$ cat src/rtl/weight_loader_pkg.sv
// Shared constants and elaboration helpers for the weight loader.
package weight_loader_pkg;

  localparam logic [1:0] ST_IDLE  = 2'd0;
  localparam logic [1:0] ST_RUN   = 2'd1;
  localparam logic [1:0] ST_DRAIN = 2'd2;

  localparam logic MODE_SEQ   = 1'b0;
  localparam logic MODE_BCAST = 1'b1;

  // Number of bits needed to hold value (minimum 1).
  function automatic int clogb2(input int value);
    int n;
    n = 1;
    for (int i = 0; i < 31; i++) begin
      if (value >= (1 << i)) n = i + 1;
    end
    return n;
  endfunction

  function automatic int beat_width(input int data_len, input int lanes);
    return data_len * lanes;
  endfunction

  function automatic int group_count(input int buffer_num, input int lanes);
    return buffer_num / lanes;
  endfunction

endpackage

$ cat src/rtl/weight_addr_gen.sv
// Tap/weight/group counters producing the bank address and group of the beat being written.
module weight_addr_gen
  import weight_loader_pkg::*;
#(
  parameter int ADDR_LEN   = 16,
  parameter int SINGLE_LEN = 24,
  parameter int TAP_W      = 4,
  parameter int GRP_W      = 3
) (
  input  logic                  clk,
  input  logic                  rst,
  input  logic                  load,
  input  logic                  step,
  input  logic [ADDR_LEN-1:0]   base,
  input  logic [TAP_W-1:0]      taps,
  input  logic [SINGLE_LEN-1:0] wnum,
  input  logic [GRP_W-1:0]      last_group,
  output logic [ADDR_LEN-1:0]   addr,
  output logic [GRP_W-1:0]      group,
  output logic                  last
);

  logic [ADDR_LEN-1:0]   base_r;
  logic [TAP_W-1:0]      taps_r;
  logic [SINGLE_LEN-1:0] wnum_r;
  logic [GRP_W-1:0]      last_group_r;
  logic [TAP_W-1:0]      tap_cnt;
  logic [SINGLE_LEN-1:0] w_cnt;
  logic                  tap_end;
  logic                  w_end;

  assign tap_end = (tap_cnt == taps_r - TAP_W'(1));
  assign w_end   = (w_cnt == wnum_r - SINGLE_LEN'(1));
  assign last    = tap_end && w_end && (group == last_group_r);

  always_ff @(posedge clk or posedge rst) begin
    if (rst) begin
      base_r       <= '0;
      taps_r       <= '0;
      wnum_r       <= '0;
      last_group_r <= '0;
      tap_cnt      <= '0;
      w_cnt        <= '0;
      group        <= '0;
      addr         <= '0;
    end else if (load) begin
      base_r       <= base;
      taps_r       <= taps;
      wnum_r       <= wnum;
      last_group_r <= last_group;
      tap_cnt      <= '0;
      w_cnt        <= '0;
      group        <= '0;
      addr         <= base;
    end else if (step) begin
      // Each group restarts at the base address; addresses wrap naturally.
      if (tap_end && w_end) begin
        tap_cnt <= '0;
        w_cnt   <= '0;
        group   <= group + GRP_W'(1);
        addr    <= base_r;
      end else begin
        addr <= addr + ADDR_LEN'(1);
        if (tap_end) begin
          tap_cnt <= '0;
          w_cnt   <= w_cnt + SINGLE_LEN'(1);
        end else begin
          tap_cnt <= tap_cnt + TAP_W'(1);
        end
      end
    end
  end

endmodule

$ cat src/rtl/weight_loader.sv
// Streams convolution weights from the DDR read FIFO into the weight-buffer bank array.
// One-cycle write latency per popped beat; pops only while the FIFO is non-empty.
module weight_loader
  import weight_loader_pkg::*;
#(
  parameter int DATA_LEN     = 64,
  parameter int LANES        = 8,
  parameter int BUFFER_NUM   = 32,
  parameter int ADDR_LEN     = 16,
  parameter int DDR_ADDR_LEN = 32,
  parameter int SINGLE_LEN   = 24,
  parameter int MAX_TAPS     = 9,
  localparam int TAP_W       = clogb2(MAX_TAPS),
  localparam int BEAT_W      = beat_width(DATA_LEN, LANES)
) (
  input  logic                    clk,
  input  logic                    rst,
  input  logic                    conf,
  input  logic                    mode,
  input  logic [TAP_W-1:0]        taps,
  input  logic [SINGLE_LEN-1:0]   weight_num,
  input  logic [DDR_ADDR_LEN-1:0] ddr_st_addr,
  input  logic [ADDR_LEN-1:0]     wb_st_addr,
  input  logic                    abort,
  output logic [DDR_ADDR_LEN-1:0] ddr_st_addr_out,
  output logic [SINGLE_LEN-1:0]   ddr_len,
  output logic                    ddr_conf,
  input  logic                    ddr_fifo_empty,
  output logic                    ddr_fifo_req,
  input  logic [BEAT_W-1:0]       ddr_fifo_data,
  output logic [ADDR_LEN-1:0]     wb_addr,
  output logic [BEAT_W-1:0]       wb_data,
  output logic [BUFFER_NUM-1:0]   wb_wea,
  output logic                    idle,
  output logic                    done,
  output logic                    conf_err
);

  localparam int GROUPS = group_count(BUFFER_NUM, LANES);
  localparam int GRP_W  = clogb2(GROUPS);
  localparam int CNT_W  = SINGLE_LEN + TAP_W + GRP_W;

  logic [1:0]            state;
  logic                  mode_r;
  logic [CNT_W-1:0]      total_r;
  logic [CNT_W-1:0]      issued;
  logic [CNT_W-1:0]      total_n;
  logic                  wr_vld;
  logic                  wr;
  logic                  fields_ok;
  logic                  start;
  logic [GRP_W-1:0]      group;
  logic                  last_beat;
  logic [BUFFER_NUM-1:0] grp_mask;

  assign fields_ok = (taps != '0) && (int'(taps) <= MAX_TAPS) && (weight_num != '0);
  assign start     = (state == ST_IDLE) && conf && fields_ok;
  assign idle      = (state == ST_IDLE);

  always_comb begin
    total_n = CNT_W'(weight_num) * CNT_W'(taps);
    if (mode == MODE_SEQ) total_n = total_n * CNT_W'(GROUPS);
  end

  assign ddr_fifo_req = (state == ST_RUN) && !ddr_fifo_empty && (issued < total_r) && !abort;

  // The beat popped last cycle is on the FIFO output now; abort discards it.
  assign wr = wr_vld && !abort;

  always_comb begin
    grp_mask = '1;
    if (mode_r == MODE_SEQ) grp_mask = BUFFER_NUM'({LANES{1'b1}}) << (int'(group) * LANES);
  end

  assign wb_wea  = wr ? grp_mask : '0;
  assign wb_data = wr ? ddr_fifo_data : '0;

  weight_addr_gen #(
    .ADDR_LEN  (ADDR_LEN),
    .SINGLE_LEN(SINGLE_LEN),
    .TAP_W     (TAP_W),
    .GRP_W     (GRP_W)
  ) u_addr_gen (
    .clk       (clk),
    .rst       (rst),
    .load      (start),
    .step      (wr),
    .base      (wb_st_addr),
    .taps      (taps),
    .wnum      (weight_num),
    .last_group((mode == MODE_BCAST) ? GRP_W'(0) : GRP_W'(GROUPS - 1)),
    .addr      (wb_addr),
    .group     (group),
    .last      (last_beat)
  );

  always_ff @(posedge clk or posedge rst) begin
    if (rst) begin
      state           <= ST_IDLE;
      mode_r          <= MODE_SEQ;
      total_r         <= '0;
      issued          <= '0;
      wr_vld          <= 1'b0;
      ddr_conf        <= 1'b0;
      ddr_len         <= '0;
      ddr_st_addr_out <= '0;
      done            <= 1'b0;
      conf_err        <= 1'b0;
    end else begin
      ddr_conf <= 1'b0;
      done     <= 1'b0;
      conf_err <= conf && !start;
      wr_vld   <= ddr_fifo_req;
      if (ddr_fifo_req) issued <= issued + CNT_W'(1);
      case (state)
        ST_IDLE: begin
          if (start) begin
            state           <= ST_RUN;
            mode_r          <= mode;
            total_r         <= total_n;
            issued          <= '0;
            ddr_conf        <= 1'b1;
            ddr_st_addr_out <= ddr_st_addr;
            ddr_len         <= SINGLE_LEN'(total_n * CNT_W'(BEAT_W / 8));
          end
        end
        ST_RUN: begin
          if (abort) state <= ST_IDLE;
          else if (ddr_fifo_req && (issued == total_r - CNT_W'(1))) state <= ST_DRAIN;
        end
        ST_DRAIN: begin
          if (abort) begin
            state <= ST_IDLE;
          end else if (wr && last_beat) begin
            state <= ST_IDLE;
            done  <= 1'b1;
          end
        end
        default: state <= ST_IDLE;
      endcase
    end
  end

endmodule

$ cat config.mk
export PLATFORM = asap7
export DESIGN_NAME = weight_loader
export DESIGN_NICKNAME = d
export VERILOG_FILES = /design/src/rtl/weight_loader_pkg.sv /design/src/rtl/weight_addr_gen.sv /design/src/rtl/weight_loader.sv
export SDC_FILE = /design/constraint.sdc
export NUM_CORES = 1
export LEC_CHECK = 0
export ABC_AREA = 1
export BUFFER_PORTS_ARGS = -buffer_cell BUFx2_ASAP7_75t_R
export CORE_AREA = 1 1 40 40.2
export CORNER = TC
export CTS_CLUSTER_DIAMETER = 40
export DETAILED_ROUTE_END_ITERATION = 7
export DIE_AREA = 0 0 41 41.2
export SYNTH_ARGS = -nofsm -noshare
export SYNTH_HDL_FRONTEND = slang
export SYNTH_SLANG_ARGS = --single-unit
$ cat constraint.sdc
# times in ps, capacitances in fF
create_clock -name clk -period 590 [get_ports clk]
set_clock_uncertainty 15 [all_clocks]
set_input_delay 29.5 -clock clk [delete_from_list [all_inputs] [get_ports clk]]
set_output_delay 29.5 -clock clk [all_outputs]
set_load 3 [all_outputs]
==> Word-level counts from Yosys, hierarchy flattened <==
Index checks and enable logic that the tools add are counted.
{ "word_totals": {"register_bits": 213, "input_bits": 594, "out_inout_bits": 621, "wordCells": 98} }
{ "op_classes": {"add_sub_neg": 8, "multipliers": 1, "order_cmp": 2, "n_eq_ne": 9, "shift": 1, "muxes": 33, "reduce_logical": 26} }
{ "op_table": {"columns": ["operator", "n"], "rows": [
  ["512-bit two-way mux", 1],
  ["24-bit two-way mux", 4],
  ["31-bit two-way mux", 3],
  ["32-bit two-way mux", 2],
  ["16-bit two-way mux", 3],
  ["8-bit by 6-bit left shift with 32-bit output (first input constant)", 1],
  ["31-bit by 1-bit adder with 31-bit output (second input constant)", 1],
  ["31-bit == test", 1],
  ["31-bit less-than comparator", 1],
  ["31-bit by 1-bit subtractor with 31-bit output (second input constant)", 1],
  ["30-bit two-way mux", 1],
  ["24-bit by 4-bit multiplier with 28-bit output", 1],
  ["24-bit by 1-bit adder with 24-bit output (second input constant)", 1],
  ["24-bit == test", 1],
  ["24-bit nonzero test", 1],
  ["24-bit by 1-bit subtractor with 24-bit output (second input constant)", 1],
  ["16-bit by 1-bit adder with 16-bit output (second input constant)", 1],
  ["4-bit two-way mux", 4],
  ["1-bit logical AND", 13],
  ["2-bit two-way mux", 6],
  ["3-bit two-way mux", 3],
  ["2-bit one-hot mux with 3 select lines", 1],
  ["2-bit AND reduction", 3],
  ["1-bit two-way mux", 5],
  ["other kinds (17)", 20]
]} }

==> Depth between registers and ports, before layout <==
Gate-level depths: netlist (run 1).
{ "logic_depth": {"word_depth": 8, "depth_mapped": 18, "ltp_nobuf": 16} }

==> Modules after synthesis <==
A second synthesis (run 1) with hierarchy kept.
{ "hier_totals": {"hier_cells": 2644, "hier_area_um2": 302.943} }
{ "modules_own_cells": {"columns": ["module", "n_inst", "cells_each", "area_per_inst_um2", "seq_area_each_um2"], "rows": [
  ["weight_loader", 1, 1963, 210.958, 37.908],
  ["weight_addr_gen", 1, 681, 91.985, 35.634]
]} }

==> Worst setup path before layout (run 1) <==
No wires, ideal clock.
{ "synth_path": {"path_type": "input-to-reg", "start": "in taps[2]", "end": "reg total_r[25]", "setup_ps": 23.5, "arrival_time_ps": 475.8, "required_ps": 551.5, "slack_ps": 75.7, "path_stages": 18, "path_buffers": 2, "path_cell_list": "BUFx2 -> BUFx2 -> AND2x2 -> FAx1 -> INVx1 -> FAx1 -> XNOR2x2 -> INVx1 -> AO21x1 -> AO21x1 -> AO21x1 -> INVx1 -> OAI21x1 -> NAND2x1 -> NAND2x1 -> XOR2x2 -> AOI21x1 -> NAND2x1"} }
{ "synth_between": {"elab_chain_cells": 5} }
{ "synth_rtl": {"columns": ["item", "line", "text"], "rows": [
  ["start, declared", "weight_loader.sv:20", "input logic [TAP_W-1:0] taps,"],
  ["branches (longest 5 deep; another with 24-bit by 4-bit multiplier with 28-bit output)", null, null],
  ["end signal, assigned", "weight_loader.sv:120", "total_r <= total_n;"],
  ["end, declared", "weight_loader.sv:45", "logic [CNT_W-1:0] total_r;"]
]} }
Parallel ways; which one is timed is not known.
A chain may end at the register's enable or synchronous reset.

==> Final worst setup path (run 1) <==
{ "layout_path": {"start": "reg wr_vld", "end": "out wb_data[37]"} }
{ "layout_between": {"elab_chain_cells": 2} }
{ "layout_rtl": {"columns": ["item", "line", "text"], "rows": [
  ["start, declared", "weight_loader.sv:48", "logic wr_vld;"],
  ["start signal, assigned", "weight_loader.sv:113", "wr_vld <= ddr_fifo_req;"],
  ["1-bit logical AND", "weight_loader.sv:68", "assign wr = wr_vld && !abort;"],
  ["512-bit two-way mux", "weight_loader.sv:76", "assign wb_data = wr ? ddr_fifo_data : '0;"],
  ["end, declared", "weight_loader.sv:32", "output logic [BEAT_W-1:0] wb_data,"]
]} }
No other way between the ends.

==> results of run 1 <==
[cell usage in the layout, fill, tap and decap left out, drive strengths merged, types with 5 or more instances in the layout]
cell / synthesis / layout
NAND3: 56 / 56
TIELO: 1 / 6
AOI21: 57 / 57
OR4: 11 / 11
NOR3: 21 / 21
AO221: 11 / 11
AO21: 156 / 156
OAI21: 83 / 83
OR2: 8 / 8
MAJ: 10 / 10
AND4: 11 / 11
DFFASRHQN: 192 / 192
CKINVDC: 0 / 9
AOI22: 5 / 5
AO32: 7 / 7
FA: 43 / 43
AND2: 681 / 681
NAND2: 163 / 163
INV: 311 / 316
NOR2: 189 / 189
OR3: 15 / 15
BUF: 178 / 1491
OA21: 22 / 22
OA211: 7 / 7
XOR2: 122 / 122
AND3: 124 / 124
XNOR2: 55 / 55
TIEHI: 1 / 192
[worst paths after layout]
| path | start | endpoint | cells after the start |
|---|---|---|---|
| min reg2reg | u_addr_gen.base_r[15]$_DFFE_PP0P_ | u_addr_gen.addr[15]$_DFFE_PP0P_ | 3 |
| min | taps[0] | ddr_len[8]$_DFFE_PP0P_ | 4 |
| max reg2reg | u_addr_gen.wnum_r[6]$_DFFE_PP0P_ | u_addr_gen.addr[11]$_DFFE_PP0P_ | 12 |
| max | wr_vld$_DFF_PP0_ | wb_data[37] | 4 |
| min in group asynchronous | rst | u_addr_gen.tap_cnt[0]$_DFFE_PP0P_ | 6 |
| max in group asynchronous | rst | ddr_st_addr_out[23]$_DFFE_PP0P_ | 7 |
[sequential cells by signal, indices dropped and copies added (netlist names), 2 cells and up]
register	count
ddr_st_addr_out	32
u_addr_gen.group	3
u_addr_gen.addr	16
u_addr_gen.w_cnt	24
issued	31
ddr_len	17
u_addr_gen.base_r	16
u_addr_gen.taps_r	4
u_addr_gen.wnum_r	24
total_r	13
u_addr_gen.tap_cnt	4
state	2
[area by class of cell]
type	count	area, sq um	share of cell area
clock buffer	18	5.48	0.0130
clock inverter	14	3.67	0.00874
inverter	311	13.7	0.0325
multi-input combinational	1874	197	0.469
sequential	192	72.8	0.173
tap	361	10.5	0.0250
tie	198	8.66	0.0206
timing repair buffer	1473	108	0.258
[critical path, cell delays in order (launching register included)]
cell                     delay (ps)
DFFASRHQNx1_ASAP7_75t_R          61
NOR2x1_ASAP7_75t_R               71
BUFx10_ASAP7_75t_R               64
AND2x2_ASAP7_75t_R               58
BUFx2_ASAP7_75t_R                37
[power groups by stage]
stage	combinational, mW	sequential, mW	clock [mW]
4_1_cts	1.21	0.503	0.428
5_1_grt	1.26	0.509	0.441
6_report	1.21	0.503	0.424
3_5_place_dp	1.17	0.510	0
2_1_floorplan	0.937	0.490	0
3_3_place_gp	1.17	0.509	0
[routing by layer]
metal	vias up	global-route usage	wire length, microns
M7	-	0.00359	66
M2	16821	0.277	7010
M1	10630	-	-
M4	839	0.176	5150
M5	38	0.107	2610
M6	14	0.00432	90
M3	3057	0.233	7950
[per-stage QoR]
stage                      util  power (mW)  cells  instance area, sq um  setup WS (ps)
final                     0.278        2.14   4441                   420           45.7
after global routing      0.278        2.22   4441                   420           30.6
after CTS                 0.278        2.14   4439                   420           46.0
after detailed placement  0.260        1.68   4175                   394           36.5
after global placement    0.260        1.68   4175                   394           38.5
after floorplan               -        1.43   2753                   306           20.0
[cell families (layout without fill, tap and decap cells)]
| logic type | Yosys count | in the layout | share of synthesized area |
|---|---|---|---|
| AOI/OAI and AO/OA | 359 | 359 | 0.127 |
| xor gates and xnor gates | 177 | 177 | 0.0955 |
| adders and majority gates | 53 | 53 | 0.0339 |
| buffers and inverters | 489 | 1816 | 0.0918 |
| DFF | 192 | 192 | 0.245 |
| other | 2 | 198 | 0.000294 |
| and+or+nand+nor | 1285 | 1285 | 0.406 |
==> impl_results.md, run 1 <==
* Result of the run: complete, but fails checks
* Violations in the final reports: slew limit
* Area growth from synthesis to layout at 41.4%
* Final #Nets at 4704
* Startpoint kind of the worst setup timing path: register
* Crit path max fanout at 193
* Count of final setup violators at 0
* Ys Warns at 1
* Critical setup path kind: register to primary output
* Data arrival at the endpoint of the critical path at 500 ps
* All-Layer GR Usage at 0.157
* Setup TNS at 0 ps
* Share of the clock period used by the worst path after layout at 0.922
* Std-Cell Core Area at 1510 sq um
* Post-detail-place hpwl at 20.8 mm
* Reported leakage power at 387 nW
* Per-cell routed wire length at 5.15 microns
* Crit path capture type: primary output
* CTS Hold Buffers Added at 232
* Height of the die at 41.2 microns
* Overflow left after global routing at 0
* Wire length reported by the detailed router at 22.9 mm
* Count of clock tree sinks at 192
* First-pass GRT wire length at 27.9 mm
* DRC at 0
* Tightest hold margin at 7.69 ps
* Async set-or-reset flop fraction in the synthesized netlist at 1.00
* Clock group share of total power at 0.198
* Most frequent cells after synthesis: AND2x2_ASAP7_75t_R (681), INVx1_ASAP7_75t_R (311), DFFASRHQNx1_ASAP7_75t_R (192), BUFx2_ASAP7_75t_R (168), NOR2x1_ASAP7_75t_R (168)
* Worst vdd rail ir drop at 3.28 mV
* Classification of the worst-slack hold path: primary input to register
* Number of ports placed on the die boundary at 1215
* CTS tree: built
* Max Clk Rate at 1.84 GHz
* Routed vias at 31399
* Reg-to-reg setup timing slack at 71 ps
* RSZ-0062 raised after global routing: false
* Most used flip-flop cell after synthesis: DFFASRHQNx1_ASAP7_75t_R
* Root buf cell: BUFx8_ASAP7_75t_R
* Cells resized by post-CTS repair at 0
* Synth top area cells: DFFASRHQNx1_ASAP7_75t_R (24%), AND2x2_ASAP7_75t_R (20%), XOR2x2_ASAP7_75t_R (6.6%)
* Max-cap violations at 0
* Required time of the worst setup path at 546 ps
* Port Buffers at 1208
* Cells after synthesis at 2557
* Last weighted congestion value of the routability-driven placer at 0.813
* Pin count of the biggest net entering global routing at 194
* Transition time of the tightest slew-check pin at 366 ps
* Die footprint at 1690 sq um
* Time the final worst path needs with I/O delays and setup at 544 ps
* Number of placement rows at 144
* Worst skew pair latency at 90 ps
* Vias/cell at 7.07
* Area share of the largest cell type after synthesis at 0.245
* Number of H-tree levels at 4
* Vias in the first global route at 27517
* Horizontal die dimension at 41 microns
* Cell area power density at 5100 nW/um^2
* Number of buffers created by CTS at 17
* Residual antenna-violating net count after detailed routing at 0
* Fill cell count at 7288
* Number of distinct library cells after synthesis at 42
* Starting density of the core at 0.196
* Dominant cell by count in the synthesized netlist: AND2x2_ASAP7_75t_R
* Total internal power at 1.18 mW
* Max-slew violation count at 64
* Detailed router's first-iteration violation count at 530
* Ratio of cells with drive above 1 in the final layout at 0.600
* Cell accounting for the most synthesized area: DFFASRHQNx1_ASAP7_75t_R
* Post-CTS setup repair buffer count at 0
* Proportion of power drawn by combinational gates at 0.567
* Cell Area, Synth at 297 sq um
* Fraction of power spent switching nets at 0.447
* Synth Area per Inst at 0.116 sq um
* Seq pwr share at 0.235
* First-pass detailed-route iteration total at 4
* Number of hold violations in the final report at 0
* Worst rel slew slack at -0.145
* Clock Tree Buf Depth at 2
* Number of synthesized register bits at 192
* Part of the Yosys area used for sequential elements at 0.245
* Antenna cell count at 0
* Clock slew at the register clock pins of the worst setup and hold paths at 16 ps
* Net switching power of the design at 0.957 mW
Power figures use the tool's default switching activity.
==> inputs of run 2 (changes only) <==
--- a/config.mk
+++ b/config.mk
@@ -12,6 +12,7 @@
 export CTS_CLUSTER_DIAMETER = 40
 export DETAILED_ROUTE_END_ITERATION = 7
 export DIE_AREA = 0 0 41 41.2
+export GPL_TIMING_DRIVEN = 0
 export SYNTH_ARGS = -nofsm -noshare
 export SYNTH_HDL_FRONTEND = slang
 export SYNTH_SLANG_ARGS = --single-unit
==> constraint.sdc (replaced) <==
# times in ps, capacitances in fF
create_clock -name clk -period 700 [get_ports clk]
set_clock_uncertainty 15 [all_clocks]
set_input_delay 35 -clock clk [delete_from_list [all_inputs] [get_ports clk]]
set_output_delay 35 -clock clk [all_outputs]
set_load 3 [all_outputs]
==> run 2 against run 1 <==
The flow now finishes without violations; clock power shrank 17%; critical path depth increased by 14; clock-buffer cell count unchanged; sequential cell count unchanged; hold slack lost 3.3 ps; die area did not move; via count increased by 2.6%; global-route usage rose by 0.36 points; non-clock buffer count up 119; register-to-register slack improved by 120 ps; critical path type is now primary input to register; largest cell class unchanged; largest power group unchanged.
==> impl_results.md, run 2 (synthesized netlist as in run 1, its figures left out) <==
* Crit path capture type: register
* Die footprint at 1690 sq um (unchanged)
* Reg2reg path depth at 14 (+2)
* Placed standard-cell area at 406 sq um (+3.0%)
* Final #Nets at 4823 (+2.5%)
* Share of the clock period used by the worst path after layout at 0.756
* Setup slack of the critical path after layout at 171 ps (+125 ps)
* First-pass detailed-route iteration total at 4 (unchanged)
* Wire length reported by the detailed router at 23.5 mm (+2.6%)
* Number of placement rows at 144 (unchanged)
* Pin count of the biggest net entering global routing at 54 (-72%)
* Time the final worst path needs with I/O delays and setup at 529 ps
* Max Clk Rate at 1.89 GHz
* Root buf cell: BUFx8_ASAP7_75t_R
* Flip-flop count of the largest register after layout at 32 (unchanged)
* Vias/cell at 7.07 (about the same)
* Clock Tree Buf Depth at 2 (unchanged)
* Vias in the first global route at 28151 (+2.3%)
* Count of final setup violators at 0 (unchanged)
* Worst hold stages at 4 (unchanged)
* Area of all sequential standard cells at 72.8 sq um (unchanged)
* Classification of the worst-slack hold path: primary input to register
* Number of H-tree levels at 4 (unchanged)
* Leading registers by flop count: ddr_st_addr_out (32), issued (31)
* Worst skew pair latency at 96 ps (+6 ps)
* Starting density of the core at 0.196 (unchanged)
* Ratio of cells with drive above 1 in the final layout at 0.611 (+0.0109)
* Fill cell count at 7253 (-0.48%)
* Worst vdd rail ir drop at 2.83 mV (-14%)
* RSZ-0062 raised after global routing: false
* Tightest hold margin at 4.36 ps (-3.33 ps)
* Area occupied by multi-input gates at 197 sq um (unchanged)
* Leading cell types in the layout, fill and taps excluded: BUFx2_ASAP7_75t_R (1578), AND2x2_ASAP7_75t_R (681), INVx1_ASAP7_75t_R (310)
* Clock slew at the register clock pins of the worst setup and hold paths at 15 ps (about the same)
* Area growth from synthesis to layout at 44.3%
* Data arrival at the endpoint of the critical path at 573 ps (+73 ps)
* First-pass GRT wire length at 28.4 mm (+1.9%)
* Non-Filler Cell Area, Final at 429 sq um (+2.1%)
* All-Layer GR Usage at 0.160 (+0.00362)
* Max-cap violations at 0 (unchanged)
* Std-Cell Core Area at 1510 sq um (unchanged)
* DRC at 0 (unchanged)
* Max-slew violation count at 0 (-100%)
* Port Buffers at 1206 (-0.17%)
* Total power of the final layout at 1.83 mW (-15%)
* Required time of the worst setup path at 744 ps (+198 ps)
* Height of the die at 41.2 microns (unchanged)
* Number of hold violations in the final report at 0 (unchanged)
* Antenna cell count at 0 (unchanged)
* Result of the run: complete, no violations
* Register containing the most flip-flops in the final layout: ddr_st_addr_out
* Number of placed instances with taps included at 4324 (+3.6%)
* Crit path max fanout at 10 (-95%)
* Number of buffers created by CTS at 17 (unchanged)
* Reported leakage power at 402 nW (+3.9%)
* Startpoint kind of the worst setup timing path: primary input
* Count of clock tree sinks at 192 (unchanged)
* Critical setup path kind: primary input to register
* Overflow left after global routing at 0 (unchanged)
* Per-cell routed wire length at 5.15 microns (about the same)
* Last weighted congestion value of the routability-driven placer at 0.854 (+5.1%)
* Residual antenna-violating net count after detailed routing at 0 (unchanged)
* Most common library cell in the layout ignoring fill and taps: BUFx2_ASAP7_75t_R
* Worst rel slew slack at 0.536 (+0.680)
* Transition time of the tightest slew-check pin at 149 ps (-218 ps)
* Number of ports placed on the die boundary at 1215 (unchanged)
* Routed vias at 32223 (+2.6%)
* Worst slack at placement at 111 ps (+74.6 ps)
* Filler-free cell count of the finished design at 4560 (+2.7%)
* Cell area power density at 4260 nW/um^2 (-16%)
* CTS tree: built
* Detailed router's first-iteration violation count at 499 (-5.8%)
* Horizontal die dimension at 41 microns (unchanged)
* Post-detail-place hpwl at 21.5 mm (+3.3%)
## run 2: cell types whose count changed in the layout (fill, tap and decap cells not counted), moves of 3 or more
cell                      change
BUFx2_ASAP7_75t_R           +136
BUFx3_ASAP7_75t_R            -20
INVx8_ASAP7_75t_R             +5
BUFx6f_ASAP7_75t_R            -3
CKINVDCx5p33_ASAP7_75t_R      -3
CKINVDCx8_ASAP7_75t_R         -3
## run 2: repair_timing
action,CTS,global route
setup buffers,0,0
endpoints found under the setup margin,0,0
hold endpoints to repair,166,26
gates resized for setup,0,0
hold buffers,186,18
## run 2: final cells by class
cell class              instances  area share
clock buffers                  18      0.0128
inverters                     311      0.0318
clock inverters                14     0.00615
repair buffers               1414       0.243
multi-input cells            1874       0.460
tie cells                     198      0.0202
flip-flops and latches        192       0.170
plain buffers                 178      0.0319
well taps                     361      0.0245
## run 2: report_power, final
group	switching [mW]	total (mW)	internal, mW
clock	0.169	0.354	0.184
combinational	0.578	1.06	0.481
sequential	0.0706	0.416	0.346
total	0.817	1.83	1.01
## run 2: final timing paths
check / startpoint / endpoint / slack (ps)
worst max-delay path: taps[3] / total_r[24]$_DFFE_PP0P_ / 171
worst min register to register: u_addr_gen.base_r[14]$_DFFE_PP0P_ / u_addr_gen.addr[14]$_DFFE_PP0P_ / 49
worst min-delay path: weight_num[2] / u_addr_gen.wnum_r[2]$_DFFE_PP0P_ / 4
worst max register to register: u_addr_gen.wnum_r[1]$_DFFE_PP0P_ / u_addr_gen.w_cnt[2]$_DFFE_PP0P_ / 191
max in group asynchronous: rst / ddr_st_addr_out[22]$_DFFE_PP0P_ / 529
min in group asynchronous: rst / done$_DFF_PP0_ / 13
## run 2: per-layer routing
| metal | part of all wire | global-route usage | wire [microns] | vias up |
|---|---|---|---|---|
| M2 | 0.29 | 0.267 | 6810 | 17180 |
| M1 | - | - | - | 10869 |
| M4 | 0.23 | 0.185 | 5400 | 904 |
| M6 | 0.011 | 0.0139 | 261 | 16 |
| M5 | 0.086 | 0.0815 | 2020 | 83 |
| M7 | 0.0034 | 0.00372 | 80 | - |
| M3 | 0.38 | 0.264 | 8910 | 3171 |
## run 2: through the flow
step                      TNS, ps   util
after floorplan                 0      -
after global placement     -13832  0.267
after detailed placement        0  0.268
after CTS                       0  0.282
after global routing            0  0.283
final                           0  0.283
## run 2: worst max-delay path: stages
cell	delay, ps
BUFx2_ASAP7_75t_R	15
BUFx2_ASAP7_75t_R	30
BUFx2_ASAP7_75t_R	37
AND2x2_ASAP7_75t_R	28
FAx1_ASAP7_75t_R	37
INVx1_ASAP7_75t_R	18
FAx1_ASAP7_75t_R	77
INVx1_ASAP7_75t_R	29
FAx1_ASAP7_75t_R	31
OR3x1_ASAP7_75t_R	36
NAND2x1_ASAP7_75t_R	19
AND2x2_ASAP7_75t_R	25
AO21x1_ASAP7_75t_R	31
AND3x1_ASAP7_75t_R	33
NOR2x1_ASAP7_75t_R	14
XOR2x2_ASAP7_75t_R	38
AND2x2_ASAP7_75t_R	21
OR3x1_ASAP7_75t_R	15
==> inputs of run 3 (changes only) <==
--- a/config.mk
+++ b/config.mk
@@ -5,13 +5,13 @@
 export SDC_FILE = /design/constraint.sdc
 export NUM_CORES = 1
 export LEC_CHECK = 0
-export ABC_AREA = 1
+export ABC_AREA = 0
 export BUFFER_PORTS_ARGS = -buffer_cell BUFx2_ASAP7_75t_R
-export CORE_AREA = 1 1 40 40.2
+export CORE_AREA = 1 1 41 41.2
 export CORNER = TC
 export CTS_CLUSTER_DIAMETER = 40
 export DETAILED_ROUTE_END_ITERATION = 7
-export DIE_AREA = 0 0 41 41.2
+export DIE_AREA = 0 0 42 42.2
 export GPL_TIMING_DRIVEN = 0
 export SYNTH_ARGS = -nofsm -noshare
 export SYNTH_HDL_FRONTEND = slang
==> constraint.sdc (replaced) <==
# times in ps, capacitances in fF
create_clock -name clk -period 470 [get_ports clk]
set_clock_uncertainty 15 [all_clocks]
set_input_delay 23.5 -clock clk [delete_from_list [all_inputs] [get_ports clk]]
set_output_delay 23.5 -clock clk [all_outputs]
set_load 3 [all_outputs]
==> run 3 against run 2 <==
Combinational power up 37%; first-iteration DRC count up 10%; clock power up 45%; die area up 4.9%; hold slack worse by 2.5 ps; sequential power up 43%; synthesized cell count down 7.8%; cell count down 0.55%; worst setup slack worse by 170 ps; critical path type is now register to register; critical endpoint is now state[0]$_DFFE_PP0P_; largest cell class unchanged.
==> impl_results.md, run 3 <==
* Overflow left after global routing at 0 (unchanged)
* Net switching power of the design at 1.02 mW (+24%)
* Root buf cell: BUFx8_ASAP7_75t_R
* Clock Tree Buf Depth at 2 (unchanged)
* Fill cell count at 7470 (+3.0%)
* Part of the Yosys area used for sequential elements at 0.258 (+0.0134)
* Setup slack of the critical path after layout at 5.73 ps (-165 ps)
* M3 usage at 0.244 (-0.0197)
* Per-cell routed wire length at 4.94 microns (-4.0%)
* Required time of the worst setup path at 528 ps (-216 ps)
* Leading cell types in the layout, fill and taps excluded: BUFx2_ASAP7_75t_R (1641), AND2x2_ASAP7_75t_R (663), INVx1_ASAP7_75t_R (200)
* Number of H-tree levels at 4 (unchanged)
* Share of the clock period used by the worst path after layout at 0.988
* Synth Area per Inst at 0.120 sq um (+2.8%)
* Area share of the largest cell type after synthesis at 0.258 (+0.0134)
* Number of synthesized register bits at 192 (unchanged)
* Residual antenna-violating net count after detailed routing at 0 (unchanged)
* Final #Nets at 4788 (-0.73%)
* RSZ-0062 raised after global routing: true
* Ys Warns at 1 (unchanged)
* Height of the die at 42.2 microns (+2.4%)
* Max-cap violations at 0 (unchanged)
* Leading registers by flop count: ddr_st_addr_out (32), issued (31)
* Total power of the final layout at 2.56 mW (+40%)
* Dominant cell by count in the synthesized netlist: AND2x2_ASAP7_75t_R
* Count of final setup violators at 0 (unchanged)
* Time the final worst path needs with I/O delays and setup at 464 ps
* Pin count of the biggest net entering global routing at 74 (+37%)
* Register containing the most flip-flops in the final layout: ddr_st_addr_out
* Flip-flop count of the largest register after layout at 32 (unchanged)
* Filler-free cell count of the finished design at 4535 (-0.55%)
* First-pass GRT wire length at 27.6 mm (-2.9%)
* Cell Area, Synth at 282 sq um (-5.2%)
* Number of buffers created by CTS at 17 (unchanged)
* Antenna cell count at 0 (unchanged)
* Most used routing layer in global routing: M2
* Clock group share of total power at 0.200 (+0.007)
* Worst skew pair latency at 85 ps (-11 ps)
* Data arrival at the endpoint of the critical path at 522 ps (-51 ps)
* Classification of the worst-slack hold path: primary input to register
* Clock slew at the register clock pins of the worst setup and hold paths at 15 ps (about the same)
* Async set-or-reset flop fraction in the synthesized netlist at 1.00 (unchanged)
* All-Layer GR Usage at 0.145 (-0.0150)
* Count of clock tree sinks at 192 (unchanged)
* Critical setup path kind: register to register
* Non-Filler Cell Area, Final at 430 sq um (+0.15%)
* Worst slack at placement at -173 ps (-284 ps)
* Global Route M2 Usage at 0.254 (-0.0139)
* Detailed-routed wire length on M3 at 8.78 mm (-1.4%)
* Crit path max fanout at 9 (-1)
* First-pass detailed-route iteration total at 4 (unchanged)
* Number of ports placed on the die boundary at 1215 (unchanged)
* Worst vdd rail ir drop at 3.42 mV (+21%)
* Cell area power density at 5970 nW/um^2 (+40%)
* Number of placed instances with taps included at 4132 (-4.4%)
* Horizontal die dimension at 42 microns (+2.4%)
* Seq pwr share at 0.232 (+0.004)
* Cell accounting for the most synthesized area: DFFASRHQNx1_ASAP7_75t_R
* Post-detail-place hpwl at 20.1 mm (-6.5%)
* Area growth from synthesis to layout at 52.4%
* Proportion of power drawn by combinational gates at 0.568 (-0.011)
* Transition time of the tightest slew-check pin at 181 ps (+32.7 ps)
* Most frequent cells after synthesis: AND2x2_ASAP7_75t_R (673), INVx1_ASAP7_75t_R (203), BUFx2_ASAP7_75t_R (192), DFFASRHQNx1_ASAP7_75t_R (192), OA21x2_ASAP7_75t_R (115)
* Placed standard-cell area at 392 sq um (-3.5%)
* Beginning of the critical path: ddr_len[9]$_DFFE_PP0P_
* Area occupied by multi-input gates at 187 sq um (-5.3%)
* Reg2Reg Launch Point: ddr_len[9]$_DFFE_PP0P_
* Die footprint at 1770 sq um (+4.9%)
* Result of the run: complete, no violations
* Most common library cell in the layout ignoring fill and taps: BUFx2_ASAP7_75t_R
* Total internal power at 1.55 mW (+53%)
* Total M4 wirelength after detailed routing at 3.79 mm (-30%)
* Vias in the first global route at 27889 (-0.93%)
* Area of all sequential standard cells at 72.8 sq um (unchanged)
* Vias/cell at 6.96 (-1.6%)
* HP Start: abort
* Port Buffers at 1205 (-0.083%)
* Number of placement rows at 148 (+2.8%)
* Starting density of the core at 0.177 (-0.0199)
* Wire length reported by the detailed router at 22.4 mm (-4.5%)
* Startpoint kind of the worst setup timing path: register
* Routed length on M2 at 6.81 mm (unchanged)
* CTS tree: built
* Reported leakage power at 420 nW (+4.4%)
* Cells after synthesis at 2358 (-7.8%)
* Most used flip-flop cell after synthesis: DFFASRHQNx1_ASAP7_75t_R
* Number of hold violations in the final report at 0 (unchanged)
* Worst rel slew slack at 0.434 (-0.102)
* Last weighted congestion value of the routability-driven placer at 1.00 (+17%)
* Max-slew violation count at 0 (unchanged)
* Ratio of cells with drive above 1 in the final layout at 0.705 (+0.0938)
* Fraction of power spent switching nets at 0.397 (-0.0502)
* Crit path capture type: register
* Synth top area cells: DFFASRHQNx1_ASAP7_75t_R (26%), AND2x2_ASAP7_75t_R (21%), XNOR2x2_ASAP7_75t_R (5.7%)
* Number of distinct library cells after synthesis at 46 (+9.5%)
* Detailed router's first-iteration violation count at 549 (+10%)
* Routed vias at 31544 (-2.1%)
* DRC at 0 (unchanged)
* GR Util M4 at 0.117 (-0.0678)
* Std-Cell Core Area at 1600 sq um (+5.5%)
* Max Clk Rate at 2.15 GHz
## run 3: changes by cell type after synthesis, moves of 28 or more
cell                 change
OA211x2_ASAP7_75t_R     +28
OA21x2_ASAP7_75t_R      +93
OR3x1_ASAP7_75t_R       +35
OAI21x1_ASAP7_75t_R     -46
AOI21x1_ASAP7_75t_R     -32
NOR2x1_ASAP7_75t_R     -125
INVx1_ASAP7_75t_R      -108
XNOR2x2_ASAP7_75t_R     +46
XOR2x2_ASAP7_75t_R      -71
NAND2x1_ASAP7_75t_R     -47
OR2x2_ASAP7_75t_R       +71
NAND3x1_ASAP7_75t_R     -48
AO21x1_ASAP7_75t_R      -69
## run 3: power by group through the flow
stage               Sequential (mW)  Combinational [mW]  Clock, mW
floorplan                     0.602               0.934          0
global placement              0.618                1.26          0
detailed placement            0.618                1.27          0
CTS                           0.595                1.43      0.518
global route                  0.600                1.52      0.533
finish                        0.595                1.45      0.513
## run 3: path summary, 6_finish.rpt
check                      cells after the start                               to  slack (ps)
max                                           10             state[0]$_DFFE_PP0P_           6
min                                            5             state[0]$_DFFE_PP0P_           2
min reg2reg                                    1                   done$_DFF_PP0_          55
min in group asynchronous                      6             issued[25]$_DFF_PP0_          17
max reg2reg                                   10             state[0]$_DFFE_PP0P_           6
max in group asynchronous                      7  ddr_st_addr_out[22]$_DFFE_PP0P_         292
## run 3: stage by stage
step / setup TNS [ps] / utilization / hold WS, ps
floorplan: -1212 / - / 15.3
global placement: -4241 / 0.245 / 35.8
detailed placement: -4503 / 0.245 / 35.4
CTS: 0 / 0.268 / 0.763
global route: -3.94 / 0.269 / 0.593
finish: 0 / 0.269 / 1.81
## run 3: worst max-delay path: stages (launching register included)
cell and delay [ps]:
DFFASRHQNx1_ASAP7_75t_R 63, AND5x2_ASAP7_75t_R 47, BUFx3_ASAP7_75t_R 28, AND3x2_ASAP7_75t_R 38
AND4x1_ASAP7_75t_R 43, AND3x1_ASAP7_75t_R 30, XNOR2x2_ASAP7_75t_R 37, AO21x1_ASAP7_75t_R 22
OR5x1_ASAP7_75t_R 46, OR5x1_ASAP7_75t_R 53, AO21x1_ASAP7_75t_R 26
## run 3: cell families (layout without fill, tap and decap cells)
kind of cell	after synthesis	count (layout)	synth area share
AOI/OAI and AO/OA	364	364	0.147
xor gates and xnor gates	154	154	0.0877
adders and majority gates	75	75	0.0460
buffers and inverters	401	2011	0.0836
DFF	192	192	0.258
other	2	198	0.000310
and+or+nand+nor	1170	1170	0.377
## run 3: what timing repair did
item | in CTS | in global routing
hold buffers | 267 | 7
gates cloned | 2 | 0
endpoints found under the hold margin | 155 | 8
setup endpoints to repair | 77 | 28
pin swaps | 47 | 32
setup buffers | 82 | 21
## run 3: layer usage
layer  part of all wire  vias to the layer above
M1                    -                    10918
M2                 0.30                    16895
M3                 0.39                     2844
M4                 0.17                      799
M5                 0.12                       56
M6               0.0083                       32
M7               0.0088                        -
## run 3: area by class of cell
class / instances / share of cell area
Timing Repair Buffer: 1586 / 0.276
Inverter: 203 / 0.0209
Sequential cell: 192 / 0.169
Tie cell: 198 / 0.0202
Multi-Input combinational cell: 1763 / 0.435
Buffer: 190 / 0.0349
Tap cell: 371 / 0.0252
Clock inverter: 12 / 0.00462
Clock buffer: 20 / 0.0137
